--- src/rtl/mul_pkg.sv ---
// Shared constants for the sequential 8x8 shift-and-add multiplier.
package mul_pkg;

  localparam int MUL_STEPS = 8;
  localparam int PROD_W    = 16;

  typedef enum logic [1:0] {
    ST_IDLE = 2'd0,
    ST_RUN  = 2'd1,
    ST_DONE = 2'd2
  } state_e;

endpackage

--- src/rtl/mul_8_add_step.sv ---
// One add step of the multiplier: ripple-carry 8-bit add of the running high
// half and the gated multiplicand, carry kept as bit 8 of the result.
module mul_8_add_step (
  input  logic [7:0] hi_i,
  input  logic [7:0] addend_i,
  output logic [8:0] sum_o
);

  logic [8:0] carry;

  assign carry[0] = 1'b0;

  for (genvar i = 0; i < 8; i++) begin : g_fa
    assign sum_o[i]    = hi_i[i] ^ addend_i[i] ^ carry[i];
    assign carry[i+1]  = (hi_i[i] & addend_i[i]) | (carry[i] & (hi_i[i] ^ addend_i[i]));
  end

  assign sum_o[8] = carry[8];

endmodule

--- src/rtl/mul_8_shift_add.sv ---
// Sequential 8x8 unsigned shift-and-add multiplier, one add/shift per clock.
// Optional MUL_ZERO_BYPASS_EN: zero operands skip the RUN phase.
module mul_8_shift_add
  import mul_pkg::*;
#(
  parameter int WIDTH = 8
) (
  input  logic                 clk,
  input  logic                 rst,
  input  logic                 start,
  input  logic [WIDTH-1:0]     a,
  input  logic [WIDTH-1:0]     b,
  output logic                 ready,
  output logic                 busy,
  output logic                 done,
  output logic [2*WIDTH-1:0]   product
);

  state_e             state_q, state_d;
  logic [2:0]         count_q, count_d;
  logic [WIDTH-1:0]   mcand_q, mcand_d;
  logic [WIDTH-1:0]   hi_q, hi_d;
  logic [WIDTH-1:0]   lo_q, lo_d;
  logic [2*WIDTH-1:0] product_q, product_d;

  logic [WIDTH-1:0]   addend;
  logic [WIDTH:0]     step_sum;

  assign addend = lo_q[0] ? mcand_q : '0;

  mul_8_add_step u_add_step (
    .hi_i     (hi_q),
    .addend_i (addend),
    .sum_o    (step_sum)
  );

  always_comb begin
    state_d   = state_q;
    count_d   = count_q;
    mcand_d   = mcand_q;
    hi_d      = hi_q;
    lo_d      = lo_q;
    product_d = product_q;

    case (state_q)
      ST_RUN: begin
        // Carry lands in hi[7] because the full 9-bit sum shifts in on top.
        {hi_d, lo_d} = {step_sum, lo_q[WIDTH-1:1]};
        count_d      = count_q + 3'd1;
        if (count_q == 3'(MUL_STEPS - 1)) begin
          state_d   = ST_DONE;
          product_d = {step_sum, lo_q[WIDTH-1:1]};
        end
      end
      ST_IDLE, ST_DONE: begin
        if (start) begin
          mcand_d = a;
          lo_d    = b;
          hi_d    = '0;
          count_d = 3'd0;
          state_d = ST_RUN;
`ifdef MUL_ZERO_BYPASS_EN
          if ((a == '0) || (b == '0)) begin
            state_d   = ST_DONE;
            product_d = '0;
          end
`endif
        end else begin
          state_d = ST_IDLE;
        end
      end
      default: state_d = ST_IDLE;
    endcase
  end

  always_ff @(posedge clk) begin
    if (rst) begin
      state_q   <= ST_IDLE;
      count_q   <= 3'd0;
      product_q <= '0;
    end else begin
      state_q   <= state_d;
      count_q   <= count_d;
      product_q <= product_d;
    end
  end

  // Operand/shift registers are always reloaded on an accepted start.
  always_ff @(posedge clk) begin
    mcand_q <= mcand_d;
    hi_q    <= hi_d;
    lo_q    <= lo_d;
  end

  assign ready   = (state_q != ST_RUN);
  assign busy    = (state_q == ST_RUN);
  assign done    = (state_q == ST_DONE);
  assign product = product_q;

endmodule

--- config.mk ---
export PLATFORM = ihp-sg13g2
export DESIGN_NAME = mul_8_shift_add
export DESIGN_NICKNAME = d
export VERILOG_FILES = /design/src/rtl/mul_pkg.sv /design/src/rtl/mul_8_add_step.sv /design/src/rtl/mul_8_shift_add.sv
export SDC_FILE = /design/constraint.sdc
export NUM_CORES = 1
export LEC_CHECK = 0
export ABC_AREA = 1
export BUFFER_PORTS_ARGS = -buffer_cell sg13g2_buf_2
export CAP_MARGIN = 40
export CORE_MARGIN = 25
export CORE_UTILIZATION = 35
export CTS_CLUSTER_SIZE = 6
export DETAILED_ROUTE_END_ITERATION = 10
export GPL_ROUTABILITY_DRIVEN = 1
export PLACE_DENSITY = 0.65
export SYNTH_ARGS = -nofsm -noshare
export SYNTH_HDL_FRONTEND = slang
export SYNTH_SLANG_ARGS = --single-unit
--- constraint.sdc ---
create_clock -name clk -period 2.05 [get_ports clk]
set_clock_uncertainty 0.15 [all_clocks]
set_input_delay 0.41 -clock clk [delete_from_list [all_inputs] [get_ports clk]]
set_output_delay 0.41 -clock clk [all_outputs]
set_load 0.005 [all_outputs]
-- Word-level counts from Yosys, hierarchy flattened
Index checks and enable logic that the tools add are counted.
- word-level logic and storage cells: 66
- flip-flop bits (word level): 45
- output and inout bits: 19
- input bits: 19
- reduce and logical (&&, ||, !) cells: 6
- $add $sub $neg: 1
- bitwise logic cells: 37
- mux-type cells: 10
- equality and inequality tests: 6
- operators with widths (kind ; number):
    $pmux W8 S2 ; 2
    $mux W8 ; 3
    $and A1 B1 Y1 ; 15
    $xor A1 B1 Y1 ; 15
    $or A1 B1 Y1 ; 7
    $pmux W3 S2 ; 1
    $reduce_and A2 Y1 ; 3
    $ne A2 B1 Y1 const B ; 2
    $pmux W2 S2 ; 1
    $add A3 B1 Y3 const B ; 1
    $eq A3 B3 Y1 const B ; 1
    $mux W3 ; 1
    $eq A2 B1 Y1 const B ; 1
    $eq A2 B2 Y1 const B ; 1
    $logic_not A2 Y1 ; 1
    $mux W2 ; 1
    $ne A2 B2 Y1 const B ; 1
    $reduce_bool A2 Y1 ; 1
    $reduce_or A2 Y1 ; 1
    $mux W1 ; 1

-- Logic depth before layout (Yosys ltp)
Gate-level depths: netlist of the first run.
- depth in word-level cells: 17
- depth in mapped cells: 17
- gate-level depth less buffers: 16

-- Modules after synthesis
A second synthesis of the first run with hierarchy kept.
- cell total of the unflattened synthesis: 283
- area total of the unflattened synthesis: 4274.7 µm²
- by module, submodules not included (module ; area each (µm²) ; times used ; seq. area each (µm²) ; cells each):
    mul_8_shift_add ; 3846.5 ; 1 ; 2204.5 ; 243
    mul_8_add_step ; 428.2 ; 1 ; 0.0 ; 40

-- Worst setup path before layout of the first run
OpenSTA, ideal clock, no wires.
- path kind: register -> register
- start: register lo_q[0]
- end: register hi_q[7]
- setup time: 0.117 ns
- cell stages (with the launch flop): 18
- data required time: 1.783 ns
- path buffers: 1
- slack: 0.637 ns
- clock period less this slack: 1.413 ns
- arrival time: 1.146 ns
- cells stage by stage: dfrbpq_1 buf_8 nand3_1 o21ai_1 nand2_1 nand2_2 nand2_2 nand2_2 nand2_2 nand2_2 nand2_2 nand2_2 nand2_2 nand2_2 nand2_2 nand2_2 nand2_2 nand2_2
- cells in the longest elaborated chain, start to end: 17
- elaborated cells on any way between the ends: 31
- classes of those cells: mux (2); bitwise (29)
- ends and longest elaborated chain (what ; RTL line ; RTL):
    from (decl) ; mul_8_shift_add.sv:23 ; logic [WIDTH-1:0] lo_q, lo_d;
    from (signal assigned) ; mul_8_shift_add.sv:92 ; lo_q <= lo_d;
    $mux W8 * ; mul_8_shift_add.sv:29 ; assign addend = lo_q[0] ? mcand_q : '0;
    $and A1 B1 Y1 / $xor A1 B1 Y1 (equally long branches) ; mul_8_add_step.sv:15 ; assign carry[i+1] = (hi_i[i] & addend_i[i]) | (carry[i] & (hi_i[i] ^ addend_i[i]));
    $and A1 B1 Y1 ; mul_8_add_step.sv:15 ;
    $or A1 B1 Y1 ; mul_8_add_step.sv:15 ;
    $and A1 B1 Y1 ; mul_8_add_step.sv:15 ;
    $or A1 B1 Y1 ; mul_8_add_step.sv:15 ;
    $and A1 B1 Y1 ; mul_8_add_step.sv:15 ;
    $or A1 B1 Y1 ; mul_8_add_step.sv:15 ;
    $and A1 B1 Y1 ; mul_8_add_step.sv:15 ;
    $or A1 B1 Y1 ; mul_8_add_step.sv:15 ;
    $and A1 B1 Y1 ; mul_8_add_step.sv:15 ;
    $or A1 B1 Y1 ; mul_8_add_step.sv:15 ;
    $and A1 B1 Y1 ; mul_8_add_step.sv:15 ;
    $or A1 B1 Y1 ; mul_8_add_step.sv:15 ;
    $and A1 B1 Y1 ; mul_8_add_step.sv:15 ;
    $or A1 B1 Y1 * ; mul_8_add_step.sv:15 ;
    $pmux W8 S2 * ; mul_8_shift_add.sv:45 ; case (state_q)
    to (signal assigned) ; mul_8_shift_add.sv:91 ; hi_q <= hi_d;
    to (decl) ; mul_8_shift_add.sv:22 ; logic [WIDTH-1:0] hi_q, hi_d;
Mark *: on every way between the ends. The rest lies on a longest branch, timed or not.
A chain may end at the register's enable or synchronous reset.

-- Worst setup path after layout of the first run
Same ends and word-level chain as after synthesis.

==> results.py, run 1 <==
metrics = {
    "clock_tree": {
        "cts.path.max_buffers": 2,
        "cts-buffers-inserted": 9,
        "cts.sink_count": 45,
        "count_of_buffers_added_by_post_cts_timing_repair_for_setup": 0,
        "h-tree-depth": 3,
        "post_cts_hold_buffer_count": 0,
        "cts_tree": "built",
        "post_cts_resize_count": 0,
        "clkSlewWorstSetupHoldPaths_ns": 0.05,
        "cts_root_buf": "buf_4",
        "clkLatencyLatePin_ns": 0.23,
    },
    "global_route": {
        "grt_pass1_vias": 1738,
        "grt-ovfl-total": 0,
        "antenna_found_initial": 0,
        "grt_pass1_wl_um": 10800,
        "grt_usage_pct": 4.11,
        "largest_net_degree_at_the_start_of_global_routing": 9,
    },
    "synth": {
        "ys_seq_elements": 45,
        "yosysWarningCount": 1,
        "synthCells": 225,
        "syn_area_per_cell_um2": 17.2,
        "syn_area_um2": 3880,
        "ys_seq_area_share_pct": 56.9,
        "synth.lib_cells_used.distinct": 22,
    },
    "timing": {
        "final.hold.worst_slack_ns": 0.144,
        "relSlewSlack_pct": 87.8,
        "timing_worst_slew_pin_value_ns": 0.307,
        "drv_fanout": 0,
        "period_share_pct": 82.7,
        "hold_viol": 0,
        "timing.fmax_mhz": 590,
        "tns_ns": 0,
        "final-max-slew-violation-count": 0,
        "post_route_setup_slack_ns": 0.355,
        "rsz0062_at_grt": "false",
        "final-setup-viol-count": 0,
        "final.min_clock_period_ns": 1.70,
    },
    "drt": {
        "post_drt_wl_per_cell_um": 21.2,
        "route.detailed.drc": 0,
        "detail_route.iter0.violations": 84,
        "detailedRoute.firstPassIterationCount": 4,
        "vias_per_cell": 5.22,
        "vias": 1692,
        "route.antenna.remaining_nets": 0,
        "wirelength_um": 6880,
    },
    "cells_and_area": {
        "area.growth.synth_to_final_pct": 21.2,
        "net_count_reported_at_finish": 342,
        "fillCellCount": 665,
        "insertedDiodeCount": 0,
        "layout-drive-gt1-share_pct": 19.4,
        "finalCoreUtilization_pct": 44.0,
    },
    "critical_path": {
        "path_class": "flip-flop to flip-flop",
        "path_cells": "buf_1 > nand3_1 > o21ai_1 > nand2_1 > nand2_2 > nand2_2 > nand2_2 > nand2_2 > nand2_2 > nand2_2 > nand2_2 > nand2_2 > nand2_2 > nand2_2 > nand2_2 > nand2_2 > nand2_2",
        "cp_data_arrival_time_ns": 1.66,
        "critical-path-top-cell-by-count": "nand2_2",
        "path_delay_family": "simple AND/OR/NAND/NOR gates",
        "path_max_fanout": 8,
        "worstSetupEndpointType": "flip-flop",
        "crit_required_ns": 2.02,
        "start_kind": "flip-flop",
        "largest_incremental_delay_on_the_critical_path_ns": 0.20,
        "cp_slowest_cell": "dfrbpq_1",
        "crit_buf_inv": 1,
    },
    "flow_run": {
        "cap_violations": 0,
    },
    "power": {
        "power_density_nw_per_um2": 432,
        "ir_worst_vdd_mv": 2.28,
        "totalPowerFinal_mw": 2.03,
        "p_leak_nw": 392,
    },
    "floorplanning": {
        "die_height_um": 155,
        "rows": 27,
        "fp.dieArea_um2": 24100,
        "coreArea_um2": 10700,
        "die_w_um": 155,
        "initial_utilization_pct": 36.3,
        "num_tap_cells": 0,
        "io-pin-count": 38,
    },
    "placed_design": {
        "placement.setup.worst_slack_ns": 0.361,
        "port_buffers": 37,
        "detailed_place_hpwl_um": 5390,
        "gp_congestion": 0.483,
    },
    "min_path": {
        "hold_crit_class": "flip-flop to flip-flop",
    },
    "run_status": {
        "status": "complete, no violations",
    },
}
-- area by class of cell --
class                   count  area [um^2]  area share [%]
multi-input cells         152         1480            31.4
repair buffers             53          452            9.61
flip-flops and latches     45         2200            46.9
clock buffers               9          131            2.78
inverters                  17         94.3            2.01
tie cells                  45          327            6.95
clock inverters             3         16.3           0.347
-- synthesized netlist by cell type (all sizes together) --
| library cell | count | area share (%) |
|---|---|---|
| tiehi | 1 | 0.19 |
| nor3 | 2 | 0.47 |
| nand2 | 39 | 8.5 |
| nor2b | 9 | 2.3 |
| mux2 | 8 | 3.7 |
| a21o | 2 | 0.66 |
| xor2 | 1 | 0.37 |
| nor4 | 1 | 0.28 |
| dfrbpq | 45 | 57 |
| nor2 | 9 | 1.8 |
| o21ai | 36 | 8.4 |
| buf | 10 | 2.5 |
| inv | 17 | 2.4 |
| xnor2 | 7 | 2.6 |
| nand3 | 10 | 2.3 |
| a21oi | 28 | 6.6 |
-- kinds of logic (layout without fill, tap and decap cells) --
| logic type | count (synthesis) | count (layout) | share of synthesized area [%] |
|---|---|---|---|
| multiplexers | 8 | 8 | 3.74 |
| AND/OR/NAND/NOR | 70 | 70 | 15.7 |
| other | 1 | 45 | 0.187 |
| AO/OA/AOI/OAI | 66 | 66 | 15.6 |
| XOR/XNOR | 8 | 8 | 2.99 |
| flip-flops | 45 | 45 | 56.9 |
| buffers and inverters | 27 | 82 | 4.91 |
-- worst reg2reg max path, stage delays in order (launching register included) --
cell and delay, ns:
dfrbpq_1 0.20, buf_1 0.16, nand3_1 0.17, o21ai_1 0.18, nand2_1 0.09, nand2_2 0.05, nand2_2 0.05, nand2_2 0.04
nand2_2 0.05, nand2_2 0.04, nand2_2 0.05, nand2_2 0.04, nand2_2 0.06, nand2_2 0.04, nand2_2 0.07, nand2_2 0.05
nand2_2 0.05, nand2_2 0.03
-- per-layer routing --
metal   global-route usage [%]  wire (um)  up-vias
Metal1                       -          -      941
Metal2                    10.3       3800      731
Metal3                    6.55       3010       20
Metal4                       0         67        0
Metal5                       0          0        -
-- path summary, 6_finish.rpt --
path	from	endpoint	slack, ns	depth (start not counted)
setup reg to reg	lo_q[0]	hi_q[7]	0.35	17
hold / removal	count_q[1]	count_q[1]	0.14	2
hold reg to reg	count_q[1]	count_q[1]	0.14	2
setup / recovery	lo_q[0]	hi_q[7]	0.35	17
-- power by group --
| part | total [mW] | switching (mW) | internal (mW) |
|---|---|---|---|
| clock | 0.359 | 0.193 | 0.166 |
| sequential | 1.36 | 0.0459 | 1.32 |
| combinational | 0.305 | 0.181 | 0.124 |
-- through the flow --
step | std cells | area, um^2
floorplan | 269 | 4200
global placement | 312 | 4550
detailed placement | 312 | 4550
CTS | 324 | 4700
global route | 324 | 4700
finish | 324 | 4700
-- state kept, by name, indices dropped and copies added (netlist names) --
name and count:
count_q 3, state_q 2, product 16, mcand_q 8, hi_q 8, lo_q 8
-- cells in the final DEF, fill, tap and decap left out --
master,count
nor3_1,2
inv_2,1
nand2_1,26
nand2_2,13
buf_4,9
nor2_2,1
dfrbpq_1,45
nor2_1,8
mux2_1,8
nor2b_1,7
tiehi,45
a21o_1,2
xor2_1,1
nor4_1,1
o21ai_1,36
buf_2,37
nand3_1,10
buf_1,16
nor2b_2,2
inv_1,19
a21oi_1,28
xnor2_1,7
(Power assumes the default switching activity.)
==> run 2, diff against run 1 <==
ABC_AREA = 0   (was 1)
PLACE_DENSITY = 0.66   (was 0.65)
clock period = 1.4 ns   (was 2.05 ns; I/O delays follow)
==> run 2 against run 1 <==
  * Clock power rose by 48%
  * Combinational power rose by 100%
  * Highest routed layer unchanged
  * Global-route usage rose by 0.40 points
  * Hold slack got worse by 0.079 ns
  * Sequential cell count did not move
  * Non-clock buffer count rose by 18
  * Maximum frequency rose by 28%
  * Wire length rose by 20%
==> results.py, run 2 <==
metrics = {
    "floorplanning": {
        "rows": 28,
        "io-pin-count": 38,
        "fp.dieArea_um2": 25900,
        "die_height_um": 161,
        "num_tap_cells": 0,
        "die_w_um": 161,
        "initial_utilization_pct": 36.9,
        "coreArea_um2": 11700,
    },
    "power": {
        "pwr-share-comb_pct": 19.3,
        "power_density_nw_per_um2": 604,
        "p_seq_share_pct": 64.2,
        "clkPwrFrac_pct": 16.5,
        "ir_worst_vdd_mv": 7.12,
        "p_leak_nw": 418,
        "netSwitchingPower_mw": 0.733,
        "cellInternalPower_mw": 2.48,
        "power.switching_fraction_pct": 22.8,
    },
    "drt": {
        "route.antenna.remaining_nets": 0,
        "wirelength_um": 8250,
        "vias_per_cell": 5.39,
        "route.detailed.drc": 0,
        "post_drt_wl_per_cell_um": 22.0,
        "vias": 2022,
        "detail_route.iter0.violations": 175,
        "detailedRoute.firstPassIterationCount": 4,
    },
    "clock_tree": {
        "h-tree-depth": 3,
        "cts_root_buf": "buf_4",
        "post_cts_hold_buffer_count": 0,
        "cts.path.max_buffers": 2,
        "cts_tree": "built",
        "cts.sink_count": 45,
        "clkLatencyLatePin_ns": 0.24,
        "clkSlewWorstSetupHoldPaths_ns": 0.05,
        "cts-buffers-inserted": 9,
    },
    "synth": {
        "ys_seq_area_share_pct": 51.1,
        "yosysWarningCount": 1,
        "ys_seq_elements": 45,
        "dominantRegCellSynth": "dfrbpq_1",
        "synth_comb_area_leader": "simple AND/OR/NAND/NOR gates",
        "synthDominantAreaCellType": "dfrbpq_1",
        "syn_area_per_cell_um2": 16.5,
        "commonest_cells_in_the_synthesized_netlist": "45 x dfrbpq_1, 45 x nand2_1, 25 x a21oi_1",
        "yosysTopAreaCellShare_pct": 51.1,
        "syn_area_um2": 4310,
        "synthCells": 262,
        "area_share_of_and_or_nand_nor_cells_after_synthesis_pct": 20.2,
        "synth_xor_xnor_area_share_pct": 5.38,
        "biggest_area_contributors_in_the_synthesized_netlist": "dfrbpq_1 51%, nand2_1 7.6%, a21oi_1 5.3%",
        "synth-compound-area-share_pct": 14.8,
        "synth.lib_cells_used.distinct": 31,
        "yosys-mux-area-fraction_pct": 4.21,
    },
    "timing": {
        "drv_fanout": 0,
        "timing_worst_slew_pin_value_ns": 0.210,
        "final-max-slew-violation-count": 0,
        "timing.fmax_mhz": 756,
        "final.hold.worst_slack_ns": 0.0645,
        "post_route_setup_slack_ns": 0.0773,
        "hold_viol": 0,
        "period_share_pct": 94.5,
        "relSlewSlack_pct": 91.6,
        "final-setup-viol-count": 0,
        "final.min_clock_period_ns": 1.32,
    },
    "min_path": {
        "hold_crit_class": "input port to flip-flop",
        "holdCritStartpoint": "rst",
        "whs_path_depth": 2,
        "endpoint_of_the_worst_hold_timing_path": "state_q[1]",
    },
    "critical_path": {
        "r2r_setup_slack_ns": 0.08,
        "start_kind": "flip-flop",
        "path_max_fanout": 8,
        "worstSetupEndpointType": "flip-flop",
        "largest_incremental_delay_on_the_critical_path_ns": 0.23,
        "reg2reg_to": "product[14]",
        "path_class": "flip-flop to flip-flop",
        "cp_data_arrival_time_ns": 1.29,
        "path_cells": "buf_4 > buf_4 > and2_1 > xnor2_1 > buf_1 > mux2_1 > a21oi_2",
        "cp_slowest_cell": "dfrbpq_2",
        "reg2reg_depth": 7,
        "crit_required_ns": 1.37,
        "critical-path-top-cell-by-count": "buf_4",
        "worstReg2RegStart": "lo_q[0]",
    },
    "placed_design": {
        "detailed_place.area_um2": 5050,
        "dp_cells": 354,
        "gp_congestion": 0.479,
        "port_buffers": 37,
        "placement.setup.worst_slack_ns": 0.0267,
        "detailed_place_hpwl_um": 6450,
    },
    "cells_and_area": {
        "layout-drive-gt1-share_pct": 19.5,
        "largest_reg_flops": 16,
        "insertedDiodeCount": 0,
        "net_count_reported_at_finish": 393,
        "finalCoreUtilization_pct": 45.5,
        "area.growth.synth_to_final_pct": 23.1,
        "layout.cells.most_common": "tiehi",
        "final_cell_count_without_fillers": 375,
        "final_design_area_no_fill_um2": 5310,
        "leading_cell_types_in_the_layout_fill_and_taps_excluded": "45 x tiehi, 44 x nand2_1, 41 x buf_2",
    },
    "global_route": {
        "grt_pass1_vias": 2055,
        "largest_net_degree_at_the_start_of_global_routing": 9,
        "grt-ovfl-total": 0,
        "grt_usage_pct": 4.51,
        "antenna_found_initial": 0,
        "grt_pass1_wl_um": 13100,
    },
    "run_status": {
        "status": "complete, no violations",
    },
    "flow_run": {
        "cap_violations": 0,
    },
}
==> run 2: cell types whose count changed after synthesis, moves of 3 or more <==
cell and change:
nand2_1 +19, nand2_2 -12, o21ai_1 -12, inv_1 -9, xor2_1 +9, a221oi_1 +6
and2_1 +6, nor2b_1 +6, a22oi_1 +4, buf_2 +4, a21oi_1 -3, nand2b_1 +3
nor3_1 +3
==> run 2: per-stage QoR <==
stage | total power, mW | TNS [ns]
5_1_grt | 3.38 | -0.0230
3_3_place_gp | 2.63 | 0
2_1_floorplan | 2.49 | 0
6_report | 3.21 | 0
3_5_place_dp | 2.64 | 0
4_1_cts | 3.18 | 0
==> run 2: layout make-up <==
cell class	count	area (um^2)
multi-input combinational	194	1930
timing repair buffer	71	635
fill	722	6370
inverter	8	45.4
sequential	45	2220
clock inverter	3	16.3
tie	45	327
clock buffer	9	131
==> run 2: how the worst max path moves through the flow <==
stage	startpoint	endpoint	depth (start not counted)
floorplan	hi_q[0]	product[14]	6
global placement	lo_q[0]	product[14]	7
detailed placement	lo_q[0]	hi_q[6]	7
CTS	lo_q[0]	hi_q[6]	7
global route	mcand_q[0]	hi_q[6]	7
finish	lo_q[0]	product[14]	7
==> run 2: critical path, delay by kind of cell (launching register included) <==
| kind | cells | cell delay, ns |
|---|---|---|
| buffers and inverters | 3 | 0.35 |
| flip-flops | 1 | 0.23 |
| XOR/XNOR | 1 | 0.20 |
| AND/OR/NAND/NOR | 1 | 0.12 |
| multiplexers | 1 | 0.10 |
| AO/OA/AOI/OAI | 1 | 0.05 |
==> run 2: cells by family (layout without fill, tap and decap cells) <==
logic type                count (synthesis)  count (layout)
muxes                                    10              10
DFF                                      45              45
buffers and inverters                    22              91
AOI/OAI and AO/OA                        64              64
and+or+nand+nor                         104             104
xor gates and xnor gates                 16              16
other                                     1              45
==> run 2: routing by layer <==
layer	track usage (%)	vias to the layer above	wire [um]
Metal5	0	-	0
Metal4	0	0	187
Metal3	6.38	41	3290
Metal2	12.3	871	4780
Metal1	-	1110	-
==> run 2: what timing repair did <==
item                                    CTS  global route
setup buffers                             0             9
endpoints found under the hold margin     0             0
resized for setup                         1            16
pin swaps                                 0             8
endpoints found under the setup margin    1             9
==> run 2: power by group through the flow <==
| stage | clock, mW | combinational (mW) | sequential, mW |
|---|---|---|---|
| finish | 0.530 | 0.619 | 2.06 |
| global route | 0.606 | 0.691 | 2.08 |
| CTS | 0.552 | 0.584 | 2.05 |
| detailed placement | 0 | 0.575 | 2.07 |
| global placement | 0 | 0.561 | 2.06 |
| floorplan | 0 | 0.457 | 2.03 |
==> run 3, diff against run 2 <==
CORE_UTILIZATION = 51   (was 35)
PLACE_DENSITY = 0.87   (was 0.66)
==> run 3 against run 2 <==
  * Non-clock buffer count down 9
  * Maximum frequency shrank 3.3%
  * Core utilization rose by 20 points
  * Sequential power about the same
  * Final cell count down 2.4%
  * Wire length down 1.9%
  * Count of clock-buffer cells in the layout did not move
  * Global-route usage rose by 1.2 points
==> results.py, run 3 (synthesis results as in run 2) <==
metrics = {
    "run_status": {
        "status": "complete, no violations",
    },
    "clock_tree": {
        "cts-buffers-inserted": 9,
        "cts_root_buf": "buf_4",
        "h-tree-depth": 3,
        "cts.sink_count": 45,
        "cts_tree": "built",
        "clkLatencyLatePin_ns": 0.23,
        "cts.path.max_buffers": 2,
        "clkSlewWorstSetupHoldPaths_ns": 0.04,
    },
    "floorplanning": {
        "rows": 23,
        "io-pin-count": 38,
        "die_height_um": 142,
        "fp.dieArea_um2": 20200,
        "initial_utilization_pct": 54.4,
        "die_w_um": 142,
        "num_tap_cells": 0,
        "coreArea_um2": 7930,
    },
    "cells_and_area": {
        "layout-drive-gt1-share_pct": 16.4,
        "fillCellCount": 417,
        "area.growth.synth_to_final_pct": 20.4,
        "largest_reg_flops": 16,
        "insertedDiodeCount": 0,
        "leading_cell_types_in_the_layout_fill_and_taps_excluded": "45 x nand2_1, 45 x tiehi, 43 x dfrbpq_1",
        "net_count_reported_at_finish": 384,
    },
    "global_route": {
        "grt_usage_pct": 5.73,
        "grt-ovfl-total": 0,
        "antenna_found_initial": 0,
        "grt_pass1_wl_um": 12700,
        "largest_net_degree_at_the_start_of_global_routing": 9,
        "grt_pass1_vias": 2045,
    },
    "drt": {
        "wirelength_um": 8100,
        "metal3RoutedLength_um": 3400,
        "vias_per_cell": 5.58,
        "route.antenna.remaining_nets": 0,
        "route.detailed.drc": 0,
        "detail_route.iter0.violations": 201,
        "vias": 2044,
        "metal4RoutedLength_um": 260,
        "detailedRoute.firstPassIterationCount": 4,
        "detail_route.wirelength.metal2_um": 4430,
        "post_drt_wl_per_cell_um": 22.1,
    },
    "timing": {
        "final-setup-viol-count": 0,
        "final.hold.worst_slack_ns": 0.0496,
        "relSlewSlack_pct": 89.4,
        "hold_viol": 0,
        "post_route_setup_slack_ns": 0.0321,
        "period_share_pct": 97.7,
        "final.min_clock_period_ns": 1.37,
        "drv_fanout": 0,
        "timing_worst_slew_pin_value_ns": 0.266,
        "timing.fmax_mhz": 731,
        "final-max-slew-violation-count": 0,
    },
    "placed_design": {
        "port_buffers": 37,
        "gp_congestion": 0.489,
        "detailed_place_hpwl_um": 6390,
        "placement.setup.worst_slack_ns": 0.0229,
    },
    "critical_path": {
        "path_max_fanout": 6,
        "critical-path-top-cell-by-count": "nand3_1",
        "crit_required_ns": 1.36,
        "r2r_setup_slack_ns": 0.03,
        "crit_end": "hi_q[6]",
        "cp_slowest_cell": "dfrbpq_1",
        "worstSetupEndpointType": "flip-flop",
        "path_cells": "a221oi_1 > or3_1 > nand3_1 > nand3_1 > buf_4 > buf_1 > nand4_1 > nand3_1",
        "critical_path.startpoint": "hi_q[0]",
        "worstReg2RegStart": "hi_q[0]",
        "cp_data_arrival_time_ns": 1.33,
        "start_kind": "flip-flop",
        "path_class": "flip-flop to flip-flop",
        "largest_incremental_delay_on_the_critical_path_ns": 0.23,
        "reg2reg_to": "hi_q[6]",
        "reg2reg_depth": 8,
    },
    "power": {
        "p_leak_nw": 195,
        "ir_worst_vdd_mv": 6.67,
        "totalPowerFinal_mw": 3.17,
        "power_density_nw_per_um2": 609,
    },
    "flow_run": {
        "cap_violations": 0,
    },
    "min_path": {
        "hold_crit_class": "input port to flip-flop",
        "whs_path_depth": 2,
    },
}
run 3: cell count changes in the layout (fill, tap and decap cells not counted), sizes merged:
| cell | delta |
|---|---|
| buf | -9 |
run 3: how the worst min path moves through the flow:
stage                           from    endpoint  slack, ns
after global placement    product[6]  product[6]       0.13
after detailed placement  product[0]  product[0]       0.14
after global routing             rst  product[6]       0.03
final                            rst  product[6]       0.05
after CTS                        rst  product[6]       0.04
after floorplan              lo_q[1]     lo_q[1]       0.12
run 3: timing repair:
action	in CTS	in global routing
endpoints found under the setup margin	0	5
hold buffers	0	0
setup buffers	0	3
gates resized for setup	0	3
run 3: area by class of cell:
| cell class | count | area, um^2 | area share [%] |
|---|---|---|---|
| sequential | 45 | 2210 | 42.5 |
| tie | 45 | 327 | 6.28 |
| multi-input combinational | 194 | 1930 | 37.0 |
| timing repair buffer | 62 | 544 | 10.5 |
| inverter | 8 | 45.4 | 0.873 |
| clock inverter | 3 | 16.3 | 0.314 |
| clock buffer | 9 | 131 | 2.51 |
run 3: through the flow:
step	std cells	area (um^2)	utilization [%]	setup TNS, ns
finish	366	5200	65.5	0
global route	366	5200	65.5	-0.0222
CTS	363	5160	65.1	0
detailed placement	351	5010	63.2	0
global placement	351	5010	63.2	0
floorplan	306	4630	-	0
run 3: worst max-delay path: cells and delay by family (launching register included):
kind                   cells  cell delay [ns]
flip-flops                 1             0.23
AND/OR/NAND/NOR            5             0.52
AO/OA/AOI/OAI              1             0.16
buffers and inverters      2             0.19
run 3: layer usage:
metal	vias to the layer above	share of wire (%)	global-route usage, %
Metal1	1091	-	-
Metal2	897	55	15.1
Metal3	52	42	8.56
Metal4	4	3.2	0
Metal5	-	0.11	0
run 3: power by group:
| group | switching (mW) | internal (mW) | total, mW |
|---|---|---|---|
| Combinational | 0.323 | 0.260 | 0.583 |
| Sequential | 0.122 | 1.94 | 2.06 |
| Clock | 0.283 | 0.243 | 0.526 |
